--- config.mk ---
export PLATFORM = asap7
export DESIGN_NAME = answer_period_ctrl
export DESIGN_NICKNAME = d
export VERILOG_FILES = /design/src/rtl/answer_period_ctrl.sv
export SDC_FILE = /design/constraint.sdc
export NUM_CORES = 1
export LEC_CHECK = 0
export BUFFER_PORTS_ARGS = -buffer_cell BUFx2_ASAP7_75t_R
export CAP_MARGIN = 0
export CORE_UTILIZATION = 29
export CORNER = TC
export DETAILED_ROUTE_END_ITERATION = 12
export HOLD_SLACK_MARGIN = 10.0
export SETUP_SLACK_MARGIN = 15.0
export SLEW_MARGIN = 20
export SYNTH_ARGS = -nofsm -noshare
export SYNTH_HDL_FRONTEND = slang
export SYNTH_SLANG_ARGS = --single-unit
--- constraint.sdc ---
# times in ps, capacitances in fF
create_clock -name Clk100M -period 640 [get_ports Clk100M]
set_clock_uncertainty 10 [all_clocks]
set_input_delay 128 -clock Clk100M [delete_from_list [all_inputs] [get_ports Clk100M]]
set_output_delay 128 -clock Clk100M [all_outputs]
set_load 2 [all_outputs]
--- src/rtl/answer_period_ctrl.sv ---
// answer_period_ctrl: timed answer window with a 1 Hz countdown, grading at
// expiry, and a result hold on the 4-digit active-low 7-segment display.
module answer_period_ctrl #(
  parameter int PERIOD_SECS = 5,
  parameter int HOLD_SECS   = 3,
  parameter int COUNT_W     = 8
) (
  input  logic               Clk100M,
  input  logic               Reset,
  input  logic               Tick1Hz,
  input  logic               answerSig,
  input  logic               abortSig,
  input  logic [COUNT_W-1:0] userCount,
  input  logic [COUNT_W-1:0] targetCount,
  output logic               stopCount,
  output logic               postSig,
  output logic               correct,
  output logic               resultValid,
  output logic               busy,
  output logic [3:0]         secsLeft,
  output logic [31:0]        answerSeg
);

  typedef enum logic [1:0] {IDLE, ANSWER, RESULT} state_t;

  localparam logic [7:0] SEG_BLANK = 8'hFF;
  localparam logic [7:0] SEG_C     = 8'hC6;
  localparam logic [7:0] SEG_F     = 8'h8E;

  state_t      state, state_nx;
  logic [3:0]  hold_cnt, hold_nx, secs_nx;
  logic        stop_nx, correct_nx, rv_nx, busy_nx;
  logic [6:0]  user_sat;
  logic [3:0]  tens, ones;
  logic [7:0]  dig3;
  logic [31:0] seg_nx;

  // Active-low {dp,g..a} code for a decimal digit; anything else is blank.
  function automatic logic [7:0] seg7(input logic [3:0] d);
    case (d)
      4'd0:    return 8'hC0;
      4'd1:    return 8'hF9;
      4'd2:    return 8'hA4;
      4'd3:    return 8'hB0;
      4'd4:    return 8'h99;
      4'd5:    return 8'h92;
      4'd6:    return 8'h82;
      4'd7:    return 8'hD8;
      4'd8:    return 8'h80;
      4'd9:    return 8'h90;
      default: return SEG_BLANK;
    endcase
  endfunction

  // Two display digits only, so the player's count clips at 99.
  function automatic logic [6:0] sat99(input logic [COUNT_W-1:0] v);
    if (v > COUNT_W'(99)) return 7'd99;
    else                  return 7'(v);
  endfunction

  // Next-state and next-output logic; every register's next value starts as a hold.
  always_comb begin
    state_nx   = state;
    secs_nx    = secsLeft;
    hold_nx    = hold_cnt;
    stop_nx    = 1'b0;
    correct_nx = correct;
    rv_nx      = resultValid;
    busy_nx    = busy;
    case (state)
      IDLE: begin
        // A tick arriving with the start request is deliberately not counted.
        if (answerSig) begin
          state_nx = ANSWER;
          secs_nx  = 4'(PERIOD_SECS);
          busy_nx  = 1'b1;
        end
      end
      ANSWER: begin
        if (abortSig) begin
          // Abort beats an expiring tick: no pulses, grade left untouched.
          state_nx = IDLE;
          secs_nx  = 4'd0;
          busy_nx  = 1'b0;
        end else if (Tick1Hz) begin
          if (secsLeft <= 4'd1) begin
            state_nx   = RESULT;
            secs_nx    = 4'd0;
            stop_nx    = 1'b1;
            correct_nx = (userCount == targetCount);
            rv_nx      = 1'b1;
            hold_nx    = 4'(HOLD_SECS);
          end else begin
            secs_nx = secsLeft - 4'd1;
          end
        end
      end
      RESULT: begin
        if (abortSig) begin
          state_nx = IDLE;
          rv_nx    = 1'b0;
          busy_nx  = 1'b0;
        end else if (Tick1Hz) begin
          if (hold_cnt <= 4'd1) begin
            state_nx = IDLE;
            hold_nx  = 4'd0;
            rv_nx    = 1'b0;
            busy_nx  = 1'b0;
          end else begin
            hold_nx = hold_cnt - 4'd1;
          end
        end
      end
      default: begin
        state_nx = IDLE;
        secs_nx  = 4'd0;
        rv_nx    = 1'b0;
        busy_nx  = 1'b0;
      end
    endcase
  end

  // Display image derived from the next state so it tracks the registered state exactly.
  always_comb begin
    user_sat = sat99(userCount);
    tens     = 4'(user_sat / 7'd10);
    ones     = 4'(user_sat % 7'd10);
    dig3     = (state_nx == ANSWER) ? seg7(secs_nx) : (correct_nx ? SEG_C : SEG_F);
    seg_nx   = (state_nx == IDLE) ? 32'hFFFF_FFFF
                                  : {dig3, SEG_BLANK, seg7(ones), seg7(tens)};
  end

  // State and output registers; reset overrides everything.
  always_ff @(posedge Clk100M) begin
    if (Reset) begin
      state       <= IDLE;
      secsLeft    <= 4'd0;
      hold_cnt    <= 4'd0;
      stopCount   <= 1'b0;
      postSig     <= 1'b0;
      correct     <= 1'b0;
      resultValid <= 1'b0;
      busy        <= 1'b0;
      answerSeg   <= 32'hFFFF_FFFF;
    end else begin
      state       <= state_nx;
      secsLeft    <= secs_nx;
      hold_cnt    <= hold_nx;
      stopCount   <= stop_nx;
      postSig     <= stop_nx;
      correct     <= correct_nx;
      resultValid <= rv_nx;
      busy        <= busy_nx;
      answerSeg   <= seg_nx;
    end
  end

endmodule
# Yosys cells after proc, flatten, opt, wreduce, memory -nomap -nowiden
# Memory sizes are Yosys's and may differ from the RTL's. A register that Yosys moved wholly into a read port is not among the register bits.
# Cells that the tools add are included.
[word_totals]
reg_bits = 46
rom_bits = 336
input_bits = 21
out_inout_bits = 41
wordCells = 81
n_memories = 3
[classes]
n_addsub = 2
n_div = 2
magnitude_cmp = 3
n_eq_ne = 13
n_mux = 38
bitwise = 3
n_reduce_logical = 8
[memory_table]
columns = ["name", "words", "word_bits", "rd", "rd_clocked_by_memory_dff", "write_ports", "line_no", "rtl"]
rows = [
  ["(no name shown)", 16, 7, 1, 0, 0, "40", "case (d)"],
  ["(no name shown)", 16, 7, 1, 1, 0, "40", ""],
  ["(no name shown)", 16, 7, 1, 1, 0, "40", ""],
]
[ops]
columns = ["op", "count"]
rows = [
  ["4-bit 2-to-1 mux", 10],
  ["2-bit 2-to-1 mux", 7],
  ["7-bit 2-to-1 mux", 2],
  ["2-bit inequality test, second input constant", 7],
  ["1-bit 2-to-1 mux", 13],
  ["4-bit case mux with 3 select lines", 1],
  ["6-bit AND reduction", 2],
  ["8-bit == test", 1],
  ["8-bit by 7-bit greater-than comparator with 1-bit output, second input constant", 1],
  ["4-bit by 1-bit <= comparator with 1-bit output, second input constant", 2],
  ["8-bit 2-to-1 mux", 1],
  ["4-bit case mux with 2 select lines", 1],
  ["4-bit by 1-bit subtractor with 4-bit output, second input constant", 2],
  ["7-bit by 4-bit divider with 7-bit output, second input constant", 1],
  ["7-bit by 4-bit modulo with 7-bit output, second input constant", 1],
  ["3-bit inequality test, second input constant", 2],
  ["1-bit case mux with 3 select lines", 2],
  ["2-bit case mux with 3 select lines", 1],
  ["2-bit by 1-bit == test with 1-bit output, second input constant", 2],
  ["2-bit zero test", 2],
  ["4-bit AND reduction", 1],
  ["4-bit OR reduction", 1],
  ["1-bit inverter", 3],
  ["2-bit == test, second input constant", 1],
  ["2 further kinds", 2],
]

# Longest topological paths before layout
# Gate-level depths: netlist of run 1.
[depth]
depth_word = 7
depth_mapped = 10
ltp_nobuf = 8

# Worst setup path after synthesis of run 1
# No wires, ideal clock.
[synth_path]
path_type = "input-to-reg"
start = "input userCount[2]"
end = "register answerSeg[3]"
setup_time_ps = 20.0
arrival_time_ps = 366.0
required_ps = 610.0
slack_ps = 244.0
cell_stages = 9
path_buffers = 1
path_cell_list = "BUFx6f -> INVx3 -> AND2x4 -> OR4x1 -> AND5x2 -> OAI21x1 -> XNOR2x2 -> OAI22x1 -> AO21x1"
[synth_between]
elab_chain_len = 3
[synth_rtl]
columns = ["item", "line_no", "rtl"]
rows = [
  ["from (decl)", "13", "input logic [COUNT_W-1:0] userCount,"],
  ["8-bit by 7-bit greater-than comparator with 1-bit output", "57", "if (v > COUNT_W'(99)) return 7'd99;"],
  ["7-bit 2-to-1 mux *", "57", ""],
  ["7-bit by 4-bit divider with 7-bit output *", "126", "tens = 4'(user_sat / 7'd10);"],
  ["to (decl)", "21", "output logic [31:0] answerSeg"],
]
# Mark *: on every way between the ends. The rest lies on a longest branch, timed or not.
# A chain may end at the register's enable or synchronous reset.

# Worst setup path in the final report of run 1
[layout_path]
start = "input userCount[6]"
end = "register answerSeg[10]"
[layout_between]
elab_chain_len = 3
[layout_rtl]
columns = ["item", "line_no", "rtl"]
rows = [
  ["8-bit by 7-bit greater-than comparator with 1-bit output", "57", ""],
  ["7-bit 2-to-1 mux *", "57", ""],
  ["7-bit by 4-bit modulo with 7-bit output *", "127", "ones = 4'(user_sat % 7'd10);"],
]
# Marked as above.

==> results.json, run 1 <==
{
  "diodes": 0,
  "via_per_inst": 6.13,
  "grt_util_m3_pct": 9.30,
  "startpoint": "userCount[6]",
  "drive_above_1_share_pct": 36.5,
  "gr-usage-m4_pct": 1.79,
  "period_share_pct": 63.0,
  "grt_max_degree": 17,
  "cts_hold_buf": 0,
  "nNetsFinal": 379,
  "vdd_ir_drop_max_v": 0.00214,
  "cts.repair.resized": 0,
  "cap_violations": 0,
  "ys_warn_count": 1,
  "clk_latency_ps": 54,
  "cp.required_ps": 672,
  "cts_made_buffers": 5,
  "synth-seq-area-share_pct": 28.0,
  "pin_count": 62,
  "first_pass_iters": 3,
  "antenna_left": 0,
  "syn_area_um2": 36.5,
  "reg2regPathDepth": 8,
  "yosys.area.top_type": "DFFHQNx1",
  "fin_setup_tns_ps": 0,
  "clk_root_buffer_cell": "BUFx4",
  "gp_congestion": 0.521,
  "m2_usage_pct": 10.8,
  "postCtsSetupRepairBufs": 0,
  "die_w_um": 13.2,
  "synthFlopType": "DFFHQNx1",
  "setup_violations": 0,
  "wl_um": 685,
  "syn_inst": 316,
  "htree_levels": 2,
  "syn2layout_area_growth_pct": 14.2,
  "crit_arrival_ps": 435,
  "clock_sinks": 35,
  "die_h_um": 13.2,
  "slew_headroom_pct": 76.6,
  "path_common_cell": "AO21x1",
  "critical_path_class": "in2reg",
  "end_kind": "flip-flop",
  "clk_transition_reported_paths_ps": 21,
  "preCtsSetupSlack_ps": 176,
  "crit_path_top_delay_cell": "OR5x1",
  "post_drt_wl_per_cell_um": 1.55,
  "rsz0062_at_grt": "no",
  "core_region_area_um2": 124,
  "synth_top_area_share_pct": 28.0,
  "r2r_start": "state[1]",
  "dpl-instance-area_um2": 40.8,
  "busiest_layer": "M2",
  "cp-start-kind": "primary input",
  "dieArea_um2": 175,
  "cts_tree": "built",
  "max_stage_delay_ps": 50,
  "slew_violations": 0,
  "grtUsageTotal_pct": 4.78,
  "start_util_pct": 29.5,
  "final_cell_area_um2": 41.7,
  "grt_pass1_wl_um": 1130,
  "syn_area_per_cell_um2": 0.115,
  "overflow": 0,
  "min_from": "hold_cnt[3]",
  "final_common_cell": "BUFx2",
  "io_buffers": 50,
  "async_flop_share_pct": 0,
  "clockBufferDepth": 2,
  "final.min_clock_period_ps": 403,
  "drt_iter0_drc": 84,
  "setup_slack_ps": 237,
  "fmax_ghz": 2.48,
  "drc": 0,
  "status": "finished, final reports clean",
  "num_vias": 2704,
  "leakage_uw": 0.0343,
  "fillers": 619,
  "tightest_slew_ps": 74.8,
  "min_path_type": "reg2reg",
  "whs_path_depth": 2,
  "hpwlAfterDp_um": 548,
  "mostFrequentLayoutCells": "52 x BUFx2, 46 x INVx1, 35 x DFFHQNx1, 29 x AO21x1, 21 x AND2x2",
  "powerDensity_nw_per_um2": 4040,
  "worstPathCellList": "BUFx2 -> INVx1 -> OR5x1 -> AND3x1 -> AO21x1 -> OAI21x1 -> AND2x2 -> XNOR2x1 -> AO21x1",
  "synthTopCellsByArea": "DFFHQNx1 28%, AO21x1 7.0%, INVx1 5.5%, AND2x2 5.0%, XNOR2x2 4.8%",
  "synth_cell_types": 42,
  "cp_max_fo": 15,
  "ys_ff_latch": 35,
  "grt_pass1_vias": 2505,
  "hold_viol_final": 0,
  "rows": 41
}
cell type report:
type / instances / area, um^2 / share of cell area [%]
clock buffers: 8 / 0.860 / 2.06
inverters: 49 / 2.22 / 5.32
multi-input cells: 206 / 21.9 / 52.5
flip-flops and latches: 35 / 10.2 / 24.5
well taps: 82 / 2.39 / 5.74
tie cells: 11 / 0.481 / 1.15
repair buffers: 50 / 3.65 / 8.75
flip-flops by register name, indices dropped and copies added, names as in the netlist:
| register | flops |
|---|---|
| correct | 1 |
| busy | 1 |
| hold_cnt | 4 |
| resultValid | 1 |
| answerSeg | 21 |
| secsLeft | 4 |
| postSig | 1 |
| state | 2 |
worst max-delay path, delay by kind of cell:
family / cells / cell delay [ps]
buf+inv: 2 / 65
xor+xnor: 1 / 24
compound gates: 3 / 109
simple gates: 3 / 104
logic make-up after synthesis:
kind of cell             after synthesis  share of synthesized area, %
AND/OR/NAND/NOR                      113                          30.0
AO/OA/AOI/OAI                         79                          23.9
buffers and inverters                 74                          12.0
flip-flops                            35                          28.0
XOR/XNOR                              13                          5.76
adder cells (fa/ha/maj)                1                         0.360
other                                  1                         0.120
final timing paths:
| path | endpoint | slack (ps) |
|---|---|---|
| setup reg to reg | answerSeg[27] | 282 |
| hold / removal | hold_cnt[3] | 52 |
| setup / recovery | answerSeg[10] | 237 |
| hold reg to reg | hold_cnt[3] | 52 |
metal layers:
metal | up-vias | wire length, um | part of all wire [%]
M4 | 32 | 52 | 7.6
M5 | 0 | 24 | 3.5
M1 | 1128 | - | -
M7 | - | 0 | 0
M3 | 137 | 325 | 47
M2 | 1407 | 282 | 41
M6 | 0 | 0 | 0
report_power, final:
group          total (uW)  internal [uW]  leakage (uW)  switching [uW]
clock network        43.9           23.7       0.00104            20.2
logic                51.8           24.1        0.0255            27.7
registers            72.8           70.3       0.00774            2.47
total                 168            118        0.0343            50.4
cells in the mapped netlist, types with 2 or more instances:
| cell | instances |
|---|---|
| OR4x1 | 11 |
| OR3x1 | 11 |
| XNOR2x2 | 11 |
| BUFx2 | 17 |
| AND5x1 | 2 |
| AND4x1 | 5 |
| AND2x2 | 21 |
| AOI21x1 | 6 |
| NAND2x2 | 2 |
| AO21x1 | 29 |
| DFFHQNx1 | 35 |
| INVx3 | 2 |
| INVx1 | 46 |
| OR2x2 | 7 |
| BUFx3 | 4 |
| NOR2x2 | 3 |
| OAI22x1 | 3 |
| BUFx6f | 3 |
| OAI21x1 | 10 |
| AND3x1 | 16 |
| AO221x1 | 6 |
| OA211x2 | 6 |
| OR5x1 | 2 |
| NOR2x1 | 20 |
| NAND2x1 | 9 |
| OA21x2 | 13 |
stage by stage:
step / power, uW / hold slack (ps) / std cells / utilization [%]
floorplan: 119 / 48.5 / 326 / -
global placement: 127 / 51.4 / 433 / 33.0
detailed placement: 127 / 51.1 / 433 / 33.0
CTS: 170 / 52.5 / 441 / 33.7
global route: 175 / 54.8 / 441 / 33.7
finish: 168 / 51.7 / 441 / 33.7
(Power assumes the default switching activity.)
==> run 2, diff against run 1 <==
==> constraint.sdc (replaced) <==
# times in ps, capacitances in fF
create_clock -name Clk100M -period 420 [get_ports Clk100M]
set_clock_uncertainty 10 [all_clocks]
set_input_delay 84 -clock Clk100M [delete_from_list [all_inputs] [get_ports Clk100M]]
set_output_delay 84 -clock Clk100M [all_outputs]
set_load 2 [all_outputs]
==> run 2 against run 1 <==
Effect of this change:
- routed wire length increased by 3.2%
- register-to-register slack got worse by 220 ps
- via count increased by 2.9%
- combinational power increased by 54%
- core utilization increased by 0.40 points
- critical path type is now reg2reg
- critical endpoint is now answerSeg[27]
==> results.json, run 2 (synthesized netlist as in run 1, its figures left out) <==
{
  "nNetsFinal": 382,
  "status": "finished, final reports clean",
  "cap_violations": 0,
  "setup_violations": 0,
  "leakage_uw": 0.0350,
  "clock_sinks": 35,
  "holdWs_ps": 45.3,
  "period_share_pct": 84.5,
  "hold_viol_final": 0,
  "drc": 0,
  "fillers": 618,
  "largest_reg_flops": 21,
  "drt_iter0_drc": 53,
  "via_per_inst": 6.27,
  "crit_path_top_delay_cell": "DFFHQNx1",
  "fmax_ghz": 2.82,
  "grt_max_degree": 17,
  "max_stage_delay_ps": 74,
  "postCtsSetupRepairBufs": 0,
  "vdd_ir_drop_max_v": 0.00422,
  "worstPathCellList": "INVx1 -> OR3x1 -> NOR2x1 -> NOR2x1 -> NOR2x2 -> NOR2x2 -> AO221x1 -> OR2x2",
  "cp-start-kind": "flip-flop",
  "r2r_setup_slack_ps": 65,
  "critical_path_class": "reg2reg",
  "core_region_area_um2": 124,
  "die_h_um": 13.2,
  "rsz0062_at_grt": "no",
  "hpwlAfterDp_um": 566,
  "cts_made_buffers": 5,
  "powerDensity_nw_per_um2": 6470,
  "wl_um": 707,
  "preCtsSetupSlack_ps": 11.5,
  "grt_pass1_wl_um": 1160,
  "cp_max_fo": 15,
  "cts_tree": "built",
  "min_path_type": "in2reg",
  "pin_count": 62,
  "dp.cells": 436,
  "diodes": 0,
  "start_util_pct": 29.5,
  "grtUsageTotal_pct": 4.95,
  "rows": 41,
  "clockBufferDepth": 2,
  "first_pass_iters": 2,
  "regMostFlops": "answerSeg",
  "die_w_um": 13.2,
  "cp.required_ps": 462,
  "clk_transition_reported_paths_ps": 24,
  "mostFrequentLayoutCells": "50 x BUFx2, 46 x INVx1, 35 x DFFHQNx1, 29 x AO21x1, 21 x AND2x2",
  "clk_latency_ps": 56,
  "setup_slack_ps": 65.3,
  "post_drt_wl_per_cell_um": 1.59,
  "cts_hold_buf": 0,
  "io_buffers": 50,
  "clk_root_buffer_cell": "BUFx4",
  "slew_headroom_pct": 76.6,
  "gp_congestion": 0.518,
  "final_common_cell": "BUFx2",
  "syn2layout_area_growth_pct": 15.6,
  "overflow": 0,
  "grt_pass1_vias": 2584,
  "htree_levels": 2,
  "tightest_slew_ps": 74.9,
  "drive_above_1_share_pct": 37.0,
  "slew_violations": 0,
  "fin_setup_tns_ps": 0,
  "cts.repair.resized": 0,
  "reg_top3": "answerSeg: 21 flops, hold_cnt: 4 flops, secsLeft: 4 flops",
  "dieArea_um2": 175,
  "end_kind": "flip-flop",
  "final.min_clock_period_ps": 355,
  "antenna_left": 0,
  "final_cells": 444,
  "num_vias": 2783,
  "crit_arrival_ps": 396,
  "total_power_uw": 273
}
-- run 2: critical path: cells and delay by family, from the launching register on --
family,cells,cell delay (ps)
buf+inv,1,32
flops,1,74
compound gates,1,42
simple gates,6,189
-- run 2: worst paths after layout --
check                    from       endpoint  depth (start not counted)
setup / recovery     state[1]  answerSeg[27]                          8
hold / removal          Reset    hold_cnt[2]                          2
setup reg to reg     state[1]  answerSeg[27]                          8
hold reg to reg   hold_cnt[3]    hold_cnt[3]                          2
-- run 2: layout make-up --
type / count / area (um^2) / share of cell area (%)
Clock inverter: 2 / 0.146 / 0.346
Multi-Input combinational cell: 206 / 21.9 / 51.9
Tie cell: 11 / 0.481 / 1.14
Inverter: 49 / 2.22 / 5.26
Tap cell: 82 / 2.39 / 5.67
Timing Repair Buffer: 53 / 3.91 / 9.27
Clock buffer: 6 / 0.948 / 2.25
Sequential cell: 35 / 10.2 / 24.2
-- run 2: metrics by stage --
step	instance area [um^2]	utilization, %
4_1_cts	42.2	34.1
6_report	42.2	34.1
5_1_grt	42.2	34.1
3_5_place_dp	41.1	33.2
2_1_floorplan	36.9	-
3_3_place_gp	41.1	33.2
-- run 2: report_power, final --
group / leakage, uW / internal (uW) / switching [uW]
registers: 0.00774 / 107 / 3.76
clock network: 0.00147 / 47.1 / 35.3
logic: 0.0258 / 37.2 / 42.5
total: 0.0350 / 191 / 81.6
-- run 2: per-layer routing --
layer	up-vias	wire length (um)	GRT usage, %
M1	1134	-	-
M3	148	346	9.85
M5	0	26	1.57
M2	1467	277	10.9
M7	-	0	0
M6	0	0	0
M4	34	57	1.90
==> run 3, diff against run 2 <==
==> constraint.sdc (replaced) <==
# times in ps, capacitances in fF
create_clock -name Clk100M -period 320 [get_ports Clk100M]
set_clock_uncertainty 10 [all_clocks]
set_input_delay 64 -clock Clk100M [delete_from_list [all_inputs] [get_ports Clk100M]]
set_output_delay 64 -clock Clk100M [all_outputs]
set_load 2 [all_outputs]
==> run 3 against run 2 <==
Effect of this change:
- non-clock buffer count grew 64
- highest routed layer unchanged
- core utilization grew 4.9 points
- global-route usage rose by 0.074 points
- critical endpoint unchanged
- power up 40%
- hold slack worse by 11 ps
- register-to-register slack worse by 43 ps
- die area is the same
- critical path depth unchanged
==> results.json, run 3 (synthesized netlist as in run 1, its figures left out) <==
{
  "crit_arrival_ps": 332,
  "diodes": 0,
  "whs_path_depth": 3,
  "overflow": 0,
  "drive_above_1_share_pct": 47.9,
  "start_util_pct": 29.5,
  "die_w_um": 13.2,
  "tightest_slew_ps": 58.0,
  "cp_max_fo": 5,
  "total_power_uw": 381,
  "clk_latency_ps": 56,
  "preCtsSetupSlack_ps": -32.6,
  "dieArea_um2": 175,
  "pin_count": 62,
  "fmax_ghz": 3.36,
  "critical-path-top-delay-family": "simple AND/OR/NAND/NOR gates",
  "reg_top3": "answerSeg: 21 flops, hold_cnt: 4 flops, secsLeft: 4 flops",
  "cap_violations": 0,
  "rows": 41,
  "powerDensity_nw_per_um2": 7900,
  "crit_cells": 8,
  "clk_root_buffer_cell": "BUFx4",
  "hpwlAfterDp_um": 613,
  "syn2layout_area_growth_pct": 32.3,
  "drc": 0,
  "num_vias": 2906,
  "reg2regPathDepth": 8,
  "hold_viol_final": 0,
  "crit_path_top_delay_cell": "DFFHQNx1",
  "cp.required_ps": 354,
  "top_layer_used": "M5",
  "setup_violations": 0,
  "antenna_left": 0,
  "clk_transition_reported_paths_ps": 22,
  "gp_congestion": 0.538,
  "clockBufferDepth": 2,
  "cp-start-kind": "flip-flop",
  "largest_reg_flops": 21,
  "min_path_type": "in2reg",
  "drt_iter0_drc": 27,
  "wl_um": 714,
  "end_kind": "flip-flop",
  "status": "finished, final reports clean",
  "grt_max_degree": 13,
  "cts_tree": "built",
  "m4_length_um": 65,
  "setup_slack_ps": 22.3,
  "wl_m3_um": 355,
  "leakage_uw": 0.0443,
  "wl_m2_um": 267,
  "core_region_area_um2": 124,
  "worstPathCellList": "AND3x1 -> XNOR2x2 -> OA22x2 -> NOR2x1 -> OR2x2 -> AND4x1 -> AO21x1 -> OR2x2",
  "htree_levels": 2,
  "first_pass_iters": 4,
  "cts_made_buffers": 5,
  "vdd_ir_drop_max_v": 0.00667,
  "slew_violations": 0,
  "holdWs_ps": 34.0,
  "path_common_cell": "OR2x2",
  "final.min_clock_period_ps": 298,
  "grtUsageTotal_pct": 5.03,
  "regMostFlops": "answerSeg",
  "grt_pass1_wl_um": 1180,
  "via_per_inst": 5.72,
  "max_stage_delay_ps": 69,
  "critical_path_class": "reg2reg",
  "grt_pass1_vias": 2785,
  "mostFrequentLayoutCells": "63 x BUFx3, 50 x BUFx2, 43 x INVx1, 35 x DFFHQNx1, 29 x AO21x1",
  "io_buffers": 50,
  "fin_setup_tns_ps": 0,
  "final_common_cell": "BUFx3",
  "critPathBufInv": 0,
  "post_drt_wl_per_cell_um": 1.41,
  "die_h_um": 13.2,
  "nNetsFinal": 446,
  "rsz0062_at_grt": "no",
  "slew_headroom_pct": 81.9,
  "clock_sinks": 35,
  "period_share_pct": 93.0
}
[run 3: changes by cell type in the layout (fill, tap and decap cells not counted), sizes merged]
cell | before | now
BUF | 59 | 123
[run 3: tightest hold or removal path: cells and delay by family]
family,cells,cell delay (ps)
buffers and inverters,2,30
and+or+nand+nor,1,20
[run 3: metrics by stage]
| step | instance area (um^2) | util [%] | cells |
|---|---|---|---|
| after floorplan | 37.5 | - | 326 |
| after global placement | 46.4 | 37.5 | 492 |
| after detailed placement | 46.4 | 37.5 | 492 |
| after CTS | 47.5 | 38.4 | 500 |
| after global routing | 48.2 | 39.0 | 508 |
| final | 48.2 | 39.0 | 508 |
[run 3: path summary, 6_finish.rpt]
check	start	endpoint	slack, ps
max	secsLeft[0]	answerSeg[27]	22
min	Reset	resultValid	34
max reg2reg	secsLeft[0]	answerSeg[27]	22
min reg2reg	hold_cnt[3]	hold_cnt[3]	51
[run 3: layer usage]
layer / up-vias / GRT usage (%)
M6: 0 / 0
M2: 1458 / 10.2
M3: 154 / 10.6
M7: - / 0
M1: 1262 / -
M5: 0 / 1.73
M4: 32 / 1.85
[run 3: area by class of cell]
| cell class | count | area [um^2] |
|---|---|---|
| Tap cell | 82 | 2.39 |
| Clock inverter | 2 | 0.146 |
| Tie cell | 11 | 0.481 |
| Clock buffer | 6 | 0.948 |
| Timing Repair Buffer | 117 | 9.74 |
| Sequential cell | 35 | 10.2 |
| Inverter | 49 | 2.27 |
| Multi-Input combinational cell | 206 | 22.1 |
| Fill cell | 634 | 75.5 |
[run 3: power breakdown]
| group | leakage (uW) | internal [uW] | switching [uW] | total (uW) |
|---|---|---|---|---|
| Sequential | 0.00774 | 140 | 3.93 | 144 |
| Combinational | 0.0351 | 68.1 | 61.4 | 130 |
| Clock | 0.00147 | 61.8 | 45.3 | 107 |
[run 3: what timing repair did]
item,4_1_cts,5_1_grt
endpoints found under the setup margin,0,3
hold buffers,0,0
gates resized for setup,0,1
setup buffers,0,8
